<file path="config.mk">
export PLATFORM = ihp-sg13g2
export DESIGN_NAME = program_sequencer_stack_flat
export DESIGN_NICKNAME = d
export VERILOG_FILES = /design/src/rtl/program_sequencer_stack_if.sv /design/src/rtl/program_sequencer_stack.sv /design/src/flat_wrapper.sv
export SDC_FILE = /design/constraint.sdc
export NUM_CORES = 1
export LEC_CHECK = 0
export BUFFER_PORTS_ARGS = -buffer_cell sg13g2_buf_2
export CORE_MARGIN = 22
export CORE_UTILIZATION = 59
export CTS_CLUSTER_SIZE = 8
export DETAILED_ROUTE_END_ITERATION = 8
export PLACE_DENSITY_LB_ADDON = 0.05
export SYNTH_ARGS = -nofsm -noshare
export SYNTH_HDL_FRONTEND = slang
export SYNTH_SLANG_ARGS = --single-unit
</file>
<file path="constraint.sdc">
create_clock -name clk -period 1.6 [get_ports clk]
set_input_delay 0.16 -clock clk [delete_from_list [all_inputs] [get_ports clk]]
set_output_delay 0.16 -clock clk [all_outputs]
set_load 0.02 [all_outputs]
</file>
<file path="src/rtl/program_sequencer_stack_if.sv">
// program_sequencer_stack_if: decoder/ALU/program-memory side bus of the program sequencer
//   inputs to sequencer : jmp, jmp_nz, dont_jmp, call, ret, ir_nibble, pm_ready
//   outputs of sequencer: pm_addr, pc, stack_level, stack_ovf, stack_unf
//   SEQ_BRANCH_COUNT_EN adds output branch_count
interface program_sequencer_stack_if #(
  parameter int PC_WIDTH = 8,
  parameter int SP_WIDTH = 2
);
  logic                jmp, jmp_nz, dont_jmp, call, ret, pm_ready;
  logic [3:0]          ir_nibble;
  logic [PC_WIDTH-1:0] pm_addr, pc;
  logic [SP_WIDTH:0]   stack_level;
  logic                stack_ovf, stack_unf;
`ifdef SEQ_BRANCH_COUNT_EN
  logic [15:0]         branch_count;
`endif
  modport master (
    output jmp, jmp_nz, dont_jmp, call, ret, ir_nibble, pm_ready,
    input  pm_addr, pc, stack_level, stack_ovf, stack_unf
`ifdef SEQ_BRANCH_COUNT_EN
    , input branch_count
`endif
  );
  modport slave (
    input  jmp, jmp_nz, dont_jmp, call, ret, ir_nibble, pm_ready,
    output pm_addr, pc, stack_level, stack_ovf, stack_unf
`ifdef SEQ_BRANCH_COUNT_EN
    , output branch_count
`endif
  );
endinterface

</file>
<file path="src/rtl/program_sequencer_stack.sv">
// program_sequencer_stack: pc/next-address generator with circular return-address stack
//   clk, sync_reset (sync, active-high) plain ports; bus (slave) carries strobes, pm_ready,
//   pm_addr (combinational), pc, stack_level, sticky stack_ovf/stack_unf.
//   SEQ_BRANCH_COUNT_EN adds a saturating 16-bit branch_count.
module program_sequencer_stack #(
  parameter int PC_WIDTH    = 8,
  parameter int STACK_DEPTH = 4,
  parameter int SP_WIDTH    = 2
) (
  input logic clk,
  input logic sync_reset,
  program_sequencer_stack_if.slave bus
);
  logic [PC_WIDTH-1:0] pc_q, pc1, tgt, addr;
  logic [PC_WIDTH-1:0] stk_q [STACK_DEPTH];
  logic [SP_WIDTH:0]   lvl_q, lvl_d;
  logic [SP_WIDTH-1:0] base_q, base_d, wr_idx, rd_idx;
  logic ovf_q, ovf_d, unf_q, unf_d, jump, live, push, pop, full;
  // base_q marks the oldest entry; a push when full overwrites it and advances base,
  // so wr_idx = base+level covers both the normal and the circular case.
  always_comb begin
    pc1    = pc_q + PC_WIDTH'(1);
    tgt    = {bus.ir_nibble, {(PC_WIDTH-4){1'b0}}};
    jump   = bus.jmp | (bus.jmp_nz & ~bus.dont_jmp);
    full   = lvl_q == (SP_WIDTH+1)'(STACK_DEPTH);
    wr_idx = base_q + lvl_q[SP_WIDTH-1:0];
    rd_idx = wr_idx - SP_WIDTH'(1);
    live   = bus.pm_ready & ~jump;
    push   = live & bus.call;
    pop    = live & ~bus.call & bus.ret & (lvl_q != '0);
    addr   = sync_reset ? '0 : ~bus.pm_ready ? pc_q : (jump | bus.call) ? tgt : pop ? stk_q[rd_idx] : pc1;
    lvl_d  = (push & ~full) ? lvl_q + (SP_WIDTH+1)'(1) : pop ? lvl_q - (SP_WIDTH+1)'(1) : lvl_q;
    base_d = (push & full) ? base_q + SP_WIDTH'(1) : base_q;
    ovf_d  = ovf_q | (push & full);
    unf_d  = unf_q | (live & ~bus.call & bus.ret & (lvl_q == '0));
  end
  always_ff @(posedge clk) begin
    if (sync_reset) begin
      pc_q   <= '0;
      lvl_q  <= '0;
      base_q <= '0;
      ovf_q  <= 1'b0;
      unf_q  <= 1'b0;
    end else begin
      pc_q   <= addr;
      lvl_q  <= lvl_d;
      base_q <= base_d;
      ovf_q  <= ovf_d;
      unf_q  <= unf_d;
    end
  end
  always_ff @(posedge clk)
    if (push & ~sync_reset) stk_q[wr_idx] <= pc1;
`ifdef SEQ_BRANCH_COUNT_EN
  logic [15:0] cnt_q, cnt_d;
  always_comb cnt_d = (bus.pm_ready & (jump | bus.call | pop) & ~&cnt_q) ? cnt_q + 16'd1 : cnt_q;
  always_ff @(posedge clk) cnt_q <= sync_reset ? '0 : cnt_d;
  assign bus.branch_count = cnt_q;
`endif
  assign bus.pm_addr     = addr;
  assign bus.pc          = pc_q;
  assign bus.stack_level = lvl_q;
  assign bus.stack_ovf   = ovf_q;
  assign bus.stack_unf   = unf_q;
endmodule

</file>
<file path="src/flat_wrapper.sv">
// flat-port wrapper written by rule: the top's interface ports become plain ports
module program_sequencer_stack_flat 
#(
  parameter int PC_WIDTH    = 8,
  parameter int STACK_DEPTH = 4,
  parameter int SP_WIDTH    = 2
)
  (clk, sync_reset, bus_jmp, bus_jmp_nz, bus_dont_jmp, bus_call, bus_ret, bus_ir_nibble, bus_pm_ready, bus_pm_addr, bus_pc, bus_stack_level, bus_stack_ovf, bus_stack_unf);
  program_sequencer_stack_if #(.PC_WIDTH(PC_WIDTH), .SP_WIDTH(SP_WIDTH)) bus_i ();
  input logic clk;
  input logic sync_reset;
  input wire logic [$bits(bus_i.jmp)-1:0] bus_jmp;
  input wire logic [$bits(bus_i.jmp_nz)-1:0] bus_jmp_nz;
  input wire logic [$bits(bus_i.dont_jmp)-1:0] bus_dont_jmp;
  input wire logic [$bits(bus_i.call)-1:0] bus_call;
  input wire logic [$bits(bus_i.ret)-1:0] bus_ret;
  input wire logic [$bits(bus_i.ir_nibble)-1:0] bus_ir_nibble;
  input wire logic [$bits(bus_i.pm_ready)-1:0] bus_pm_ready;
  output wire logic [$bits(bus_i.pm_addr)-1:0] bus_pm_addr;
  output wire logic [$bits(bus_i.pc)-1:0] bus_pc;
  output wire logic [$bits(bus_i.stack_level)-1:0] bus_stack_level;
  output wire logic [$bits(bus_i.stack_ovf)-1:0] bus_stack_ovf;
  output wire logic [$bits(bus_i.stack_unf)-1:0] bus_stack_unf;
  assign bus_i.jmp = bus_jmp;
  assign bus_i.jmp_nz = bus_jmp_nz;
  assign bus_i.dont_jmp = bus_dont_jmp;
  assign bus_i.call = bus_call;
  assign bus_i.ret = bus_ret;
  assign bus_i.ir_nibble = bus_ir_nibble;
  assign bus_i.pm_ready = bus_pm_ready;
  assign bus_pm_addr = bus_i.pm_addr;
  assign bus_pc = bus_i.pc;
  assign bus_stack_level = bus_i.stack_level;
  assign bus_stack_ovf = bus_i.stack_ovf;
  assign bus_stack_unf = bus_i.stack_unf;
  program_sequencer_stack #(.PC_WIDTH(PC_WIDTH), .STACK_DEPTH(STACK_DEPTH), .SP_WIDTH(SP_WIDTH)) u_core (.clk(clk), .sync_reset(sync_reset), .bus(bus_i));
endmodule
</file>
Word-level counts from Yosys, hierarchy flattened --
Memory sizes are Yosys's and may differ from the RTL's. Index checks and enable logic that the tools add are counted.
Cells by class: add/subtract/negate cells 6, equal/unequal tests 1, mux-type cells 8, bitwise gates (word level) 19, reduce and logical (&&, ||, !) cells 3
Operators by type and width (count):
- $mux W8 | 4
- $and A1 B1 Y1 | 10
- $add A8 B1 Y8 const B | 1
- $mux W3 | 2
- $not A1 Y1 | 5
- $or A1 B1 Y1 | 4
- $add A3 B1 Y3 const B | 1
- $eq A3 B3 Y1 const B | 1
- $logic_not A3 Y1 | 1
- $reduce_bool A3 Y1 | 1
- $sub A3 B1 Y3 const B | 1
- $add A2 B1 Y2 const B | 1
- $add A2 B2 Y2 | 1
- $mux W1 | 2
- $reduce_bool A2 Y1 | 1
- $sub A2 B1 Y2 const B | 1
Storage, ports and cells: bits in registers 15, memory bits (writable) 32, input bits 12, output and inout bits 21, memories 1
Memories:
- u_core.stk_q | depth 4, bits a word 8, read ports 1, clocked after Yosys merged registers in 0, write ports 1, line program_sequencer_stack.sv:15 | logic [PC_WIDTH-1:0] stk_q [STACK_DEPTH];

Depth between registers and ports, before layout --
Gate-level depths: netlist (run 1).
depth in word-level cells 12, gate-level depth with buffers 8

Least setup slack after synthesis (run 1) --
No wires, ideal clock.
path type flip-flop to output port, start point register u_core.pc_q[1] (netlist: u_core.bus.pc[1]), end point output bus_pm_addr[7], data arrival time 1229 ps, slack 211 ps, cell stages (with the launch flop) 6, path buffers 0, path through dfrbpq_1 > nand4_1 > nor3_2 > xnor2_1 > and4_1 > nor4_1
Between the ends: cells in the longest elaborated chain, start to end 5
Ends and longest elaborated chain:
- start, declared | line program_sequencer_stack.sv:14 | logic [PC_WIDTH-1:0] pc_q, pc1, tgt, addr;
- start signal, assigned | line program_sequencer_stack.sv:45 | pc_q <= addr;
- $add A8 B1 Y8 | line program_sequencer_stack.sv:22 | pc1 = pc_q + PC_WIDTH'(1);
- $mux W8 (4 in series) | line program_sequencer_stack.sv:31 | addr = sync_reset ? '0 : ~bus.pm_ready ? pc_q : (jump | bus.call) ? tgt : pop ? stk_q[rd_idx] : pc1;
- end, declared | line flat_wrapper.sv:19 | output wire logic [$bits(bus_i.pm_addr)-1:0] bus_pm_addr;
No other way between the ends.

Worst setup path in the final report (run 1) --
start point register u_core.lvl_q[1] (netlist: u_core.bus.stack_level[1]), end point output bus_pm_addr[4]
Between the ends: cells in the longest elaborated chain, start to end 7, elaborated cells between the ends (all ways) 9, classes of those cells add/sub (2); mux (4); bitwise (1); reduce/logical (1); memory (1)
Ends and longest elaborated chain:
- start, declared | line program_sequencer_stack.sv:16 | logic [SP_WIDTH:0] lvl_q, lvl_d;
- start signal, assigned | line program_sequencer_stack.sv:46 | lvl_q <= lvl_d;
- $add A2 B2 Y2 | line program_sequencer_stack.sv:26 | wr_idx = base_q + lvl_q[SP_WIDTH-1:0];
- $sub A2 B1 Y2 | line program_sequencer_stack.sv:27 | rd_idx = wr_idx - SP_WIDTH'(1);
- $mem_v2 Z4 W8
- $mux W8 (*) (4 in series) | line program_sequencer_stack.sv:31
Every way passes the cells marked *; elsewhere a longest branch is shown, timed or not.

==> flow_metrics.tcl, run 1 <==
set metrics [dict create \
    cap_violations 0 \
    slowest_delay_ps 210 \
    dp.cells 386 \
    drv_fanout 0 \
    p_per_area_mw_per_mm2 407 \
    avgSynthCellArea_um2 16.8 \
    ys_types 32 \
    crit_required_ps 1440 \
    crit_fanout 8 \
    grt_pass1_vias 2408 \
    nFillCells 371 \
    rsz0062_at_grt "yes" \
    netlist_instances 293 \
    fmax_mhz 629 \
    yosysSeqAreaShare 0.468 \
    crit_path_end_kind "primary output" \
    place_hpwl_um 7410 \
    cpMaxStageDelayCell "dfrbpq_2" \
    rrSetupSlack_ps 200 \
    htree_levels 3 \
    fin_nets 425 \
    synth_top_area_frac 0.468 \
    synth_ff_type "dfrbpq_1" \
    vias 2380 \
    synthesis.area_mm2 0.00492 \
    clockBufferDepth 2 \
    ios 33 \
    clock_latency_ps 230 \
    ys_ff_latch 47 \
    drc_errors 0 \
    grt_overflow 0 \
    area_delta_synth_final_pct 20.5 \
    clock-root-buffer "buf_4" \
    cts_tree "done" \
    drv_slew 0 \
    slew_headroom 0.893 \
    drtIter0Drc 126 \
    clkTransAtPathRegs_ps 50 \
    ys_top_cells_by_count "dfrbpq_1 (47), nand2_1 (38), o21ai_1 (35)" \
    grt_max_degree 9 \
    place.gp.congestion 0.478 \
    period_share 0.993 \
    hold_viol_final 0 \
    yosys.area.top_type "dfrbpq_1" \
    clock-sinks 47 \
    coreArea_mm2 0.00789 \
    grtUsageTotal 0.0735 \
    fin_worst_skew_ps 6.40 \
    finalSetupTns_ps 0 \
    crit_type "flip-flop to primary output" \
    path_common_cell "buf_2" \
    synth_most_common_cell "dfrbpq_1" \
    synth_warnings 1 \
    path_cells "xor2_1 > buf_2 > buf_8 > mux2_1 > a21o_1 > a221oi_1 > nor4_2 > buf_2" \
    wirelength_um 9460 \
    start_util 0.623 \
    post-route-util 0.751 \
    yosys-top-cells-area "dfrbpq_1 (47%), mux2_1 (10%), o21ai_1 (6.5%)" \
    avgViaCountPerCell 5.78 \
    total_power_uw 2410 \
    wl_per_cell_um 23.0 \
    die_area_mm2 0.0183 \
    worst_pin_slew_ps 267 \
    outcome "finished clean" \
    worstHoldPathType "primary input to flip-flop" \
    stdcell_count 412 \
    taps 0 \
    die_width_um 135 \
    postRouteAntennaNets 0 \
    startpoint_type "flip-flop" \
    row_count 23 \
    grt_first_pass_wirelength_um 14700 \
    num_antenna_cells 0 \
    regArea_mm2 0.00231 \
    numCtsBuffers 9 \
    setup_violations 0 \
    p_leak_uw 0.153 \
    crit_arrival_ps 1430 \
    dr.pass1.iters 4 \
    ir_worst_vdd_mv 7.51 \
    layout_min_cycle_time_ps 1590 \
    die_h_um 135 \
    port_buffers 32 \
    drive_gt1_frac 0.146 \
    antenna_found_initial 0 \
    multiInputGateArea_mm2 0.00237 \
]
[cell type report]
| cell class | instances | area share |
|---|---|---|
| Sequential cell | 47 | 0.389 |
| Inverter | 11 | 0.0101 |
| Multi-Input combinational cell | 216 | 0.400 |
| Clock inverter | 1 | 0.000919 |
| Timing Repair Buffer | 81 | 0.119 |
| Tie cell | 47 | 0.0576 |
| Clock buffer | 9 | 0.0221 |
[critical path, delay by kind of cell, from the launching register on]
kind                   cells  cell delay, ps
buffers and inverters      3             320
multiplexers               1             170
AO/OA/AOI/OAI              2             260
flip-flops                 1             210
XOR/XNOR                   1             150
AND/OR/NAND/NOR            1              90
[routing by layer]
metal / GRT usage / routed length (µm) / vias to the layer above
Metal5: 0 / 21 / -
Metal4: 0 / 514 / 3
Metal3: 0.106 / 3770 / 73
Metal2: 0.200 / 5160 / 1029
Metal1: - / - / 1275
[where the power goes]
group	internal, µW	switching, µW	total (µW)
combinational	116	146	262
sequential	1670	27.8	1700
clock	209	243	452
total	1990	417	2410
[worst paths after layout]
kind                            depth (start not counted)                  to                      start
worst max-delay path                                    8      bus_pm_addr[4]  u_core.bus.stack_level[1]
worst min register to register                          2  u_core.stk_q[0][7]         u_core.stk_q[0][7]
worst max register to register                          8  u_core.stk_q[0][3]           u_core.base_q[1]
worst min-delay path                                    4    u_core.bus.pc[4]           bus_ir_nibble[0]
[cells in the final DEF (no fill, tap or decap), drive strengths merged, types with 2 or more instances in the layout]
| cell | Yosys | final |
|---|---|---|
| buf | 18 | 90 |
| tiehi | 1 | 47 |
| dfrbpq | 47 | 47 |
| nand2 | 38 | 38 |
| o21ai | 35 | 35 |
| mux2 | 27 | 27 |
| a21oi | 19 | 19 |
| nor2 | 15 | 15 |
| inv | 11 | 12 |
| a221oi | 10 | 10 |
| nor3 | 9 | 9 |
| xnor2 | 8 | 8 |
| nand3 | 8 | 8 |
| a21o | 7 | 7 |
| a22oi | 6 | 6 |
| nor4 | 6 | 6 |
| or2 | 5 | 5 |
| xor2 | 5 | 5 |
| nand4 | 4 | 4 |
| and2 | 3 | 3 |
| nand3b | 3 | 3 |
| nor2b | 2 | 2 |
| nand2b | 2 | 2 |
| and4 | 2 | 2 |
[kinds of logic after synthesis]
family | Yosys count | share of synthesized area
AND/OR/NAND/NOR | 99 | 0.179
AO/OA/AOI/OAI | 77 | 0.161
flip-flops | 47 | 0.468
buffers and inverters | 29 | 0.0524
multiplexers | 27 | 0.0997
XOR/XNOR | 13 | 0.0384
other | 1 | 0.00148
[registers in the layout, summed over array words and instances, names as in the netlist]
name and count:
u_core.stk_q 32, u_core.bus.pc 8, u_core.bus.stack_level 3, u_core.base_q 2
u_core.bus.stack_ovf 1, u_core.bus.stack_unf 1
[through the flow]
stage	setup slack, ps	instance area [µm²]	hold WS [ps]
after floorplan	211	5250	262
after global routing	-78.1	5920	230
after detailed placement	19.0	5580	277
after global placement	28.2	5580	272
after CTS	1.38	5810	199
final	10.4	5920	238
[repair_timing]
action	in CTS	in global routing
pin swaps	5	10
setup buffers	9	7
gates resized for setup	6	8
endpoints found under the setup margin	12	8
hold buffers	0	0
(Power assumes the default switching activity.)
==> run 2: changes to the inputs <==
--- a/config.mk
+++ b/config.mk
@@ -5,11 +5,11 @@
 export SDC_FILE = /design/constraint.sdc
 export NUM_CORES = 1
 export LEC_CHECK = 0
-export BUFFER_PORTS_ARGS = -buffer_cell sg13g2_buf_2
 export CORE_MARGIN = 22
-export CORE_UTILIZATION = 59
+export CORE_UTILIZATION = 60
 export CTS_CLUSTER_SIZE = 8
 export DETAILED_ROUTE_END_ITERATION = 8
+export DONT_BUFFER_PORTS = 1
 export PLACE_DENSITY_LB_ADDON = 0.05
 export SYNTH_ARGS = -nofsm -noshare
 export SYNTH_HDL_FRONTEND = slang
==> run 2 against run 1 <==
Net effect: largest cell class unchanged; critical endpoint unchanged; critical path type unchanged; hold slack worse by 200 ps; largest power group unchanged; combinational power is 6% lower; first-iteration DRC count is 7.1% lower.
==> flow_metrics.tcl, run 2 (same netlist as run 1, synthesis figures left out) <==
set metrics [dict create \
    post-route-cell-area_mm2 0.00578 \
    ios 33 \
    avgViaCountPerCell 5.99 \
    taps 0 \
    port_buffers 0 \
    grt_pass1_vias 2284 \
    crit_arrival_ps 1420 \
    clock_latency_ps 230 \
    wirelength_um 9570 \
    place.gp.congestion 0.478 \
    die_area_mm2 0.0181 \
    drive_gt1_frac 0.103 \
    numCtsBuffers 9 \
    antenna_found_initial 0 \
    postPlaceCellArea_mm2 0.00538 \
    crit_path_end_kind "primary output" \
    post-route-util 0.737 \
    clkTransAtPathRegs_ps 50 \
    period_share 0.985 \
    largest_register_ffs 32 \
    layout_min_cycle_time_ps 1580 \
    ir_worst_vdd_mv 3.50 \
    slew_headroom 0.894 \
    grt_first_pass_wirelength_um 14700 \
    cts_tree "done" \
    area_delta_synth_final_pct 17.6 \
    row_count 23 \
    dr.pass1.iters 4 \
    start_util 0.627 \
    clock-sinks 47 \
    crit_required_ps 1440 \
    drv_fanout 0 \
    drv_slew 0 \
    clockBufferDepth 2 \
    p_leak_uw 0.159 \
    drtIter0Drc 117 \
    die_h_um 135 \
    htree_levels 3 \
    drc_errors 0 \
    grt_max_degree 16 \
    fin_worst_skew_ps 3.50 \
    total_power_uw 2400 \
    clock-root-buffer "buf_4" \
    fmax_mhz 634 \
    top_register "u_core.stk_q" \
    rsz0062_at_grt "yes" \
    cap_violations 0 \
    crit_type "flip-flop to primary output" \
    worstHoldPathType "primary input to flip-flop" \
    grt_overflow 0 \
    postRouteAntennaNets 0 \
    final_common_cell "tiehi" \
    startpoint_type "flip-flop" \
    setup_violations 0 \
    worst_pin_slew_ps 265 \
    hold_viol_final 0 \
    vias 2332 \
    grtUsageTotal 0.0744 \
    die_width_um 135 \
    stdcell_count 389 \
    fin_nets 402 \
    num_antenna_cells 0 \
    coreArea_mm2 0.00785 \
    final_cell_mix "tiehi (47), dfrbpq_1 (43), nand2_1 (38)" \
    crit_fanout 8 \
    p_per_area_mw_per_mm2 415 \
    outcome "finished clean" \
    dp.cells 359 \
    place_hpwl_um 7230 \
    whs_ps 38.1 \
    wl_per_cell_um 24.6 \
]
==> run 2: cell types whose count changed in the layout (fill, tap and decap cells not counted), moves of 2 or more <==
| cell | previous run | this run |
|---|---|---|
| buf_2 | 39 | 11 |
| buf_8 | 3 | 6 |
| dfrbpq_1 | 45 | 43 |
| dfrbpq_2 | 2 | 4 |
| buf_1 | 39 | 37 |
| buf_4 | 9 | 12 |
==> run 2: routing by layer <==
layer	global-route usage	wire [µm]
Metal2	0.203	5510
Metal3	0.107	3870
Metal4	0	197
Metal5	0	0
==> run 2: layout make-up <==
| type | instances | area, µm² |
|---|---|---|
| tie | 47 | 341 |
| clock inverter | 1 | 5.44 |
| fill | 367 | 2070 |
| timing repair buffer | 58 | 570 |
| sequential | 47 | 2310 |
| inverter | 11 | 59.9 |
| multi-input combinational | 216 | 2360 |
| clock buffer | 9 | 131 |
==> run 2: final timing paths <==
kind / slack [ps] / depth (start not counted) / start / end
setup / recovery: 20 / 8 / u_core.bus.stack_level[1] / bus_pm_addr[4]
hold / removal: 40 / 2 / sync_reset / u_core.bus.stack_level[0]
setup reg to reg: 280 / 8 / u_core.bus.stack_level[1] / u_core.stk_q[2][3]
hold reg to reg: 290 / 2 / u_core.stk_q[0][3] / u_core.stk_q[0][3]
==> run 2: critical path, cell delays in order, from the launching register on <==
cell	delay, ps
dfrbpq_2	200
xor2_1	140
buf_1	120
buf_8	100
buf_1	70
mux2_1	160
a221oi_1	190
nor4_1	100
buf_2	110
==> run 2: timing repair <==
action,4_1_cts,5_1_grt
pin swaps,7,13
setup endpoints to repair,8,8
setup buffers,8,10
endpoints found under the hold margin,9,0
resized for setup,6,12
hold buffers,1,0
==> run 2: where the power goes <==
part           total (µW)  internal [µW]  switching [µW]
Combinational         245            109             136
Clock                 456            209             247
Sequential           1700           1670            27.5
Total                2400           1990             411
==> run 2: through the flow <==
step / worst slack [ps] / TNS, ps
floorplan: 211 / 0
global placement: 182 / 0
detailed placement: 93.4 / 0
CTS: 3.30 / 0
global route: -85.5 / -425
finish: 23.4 / 0
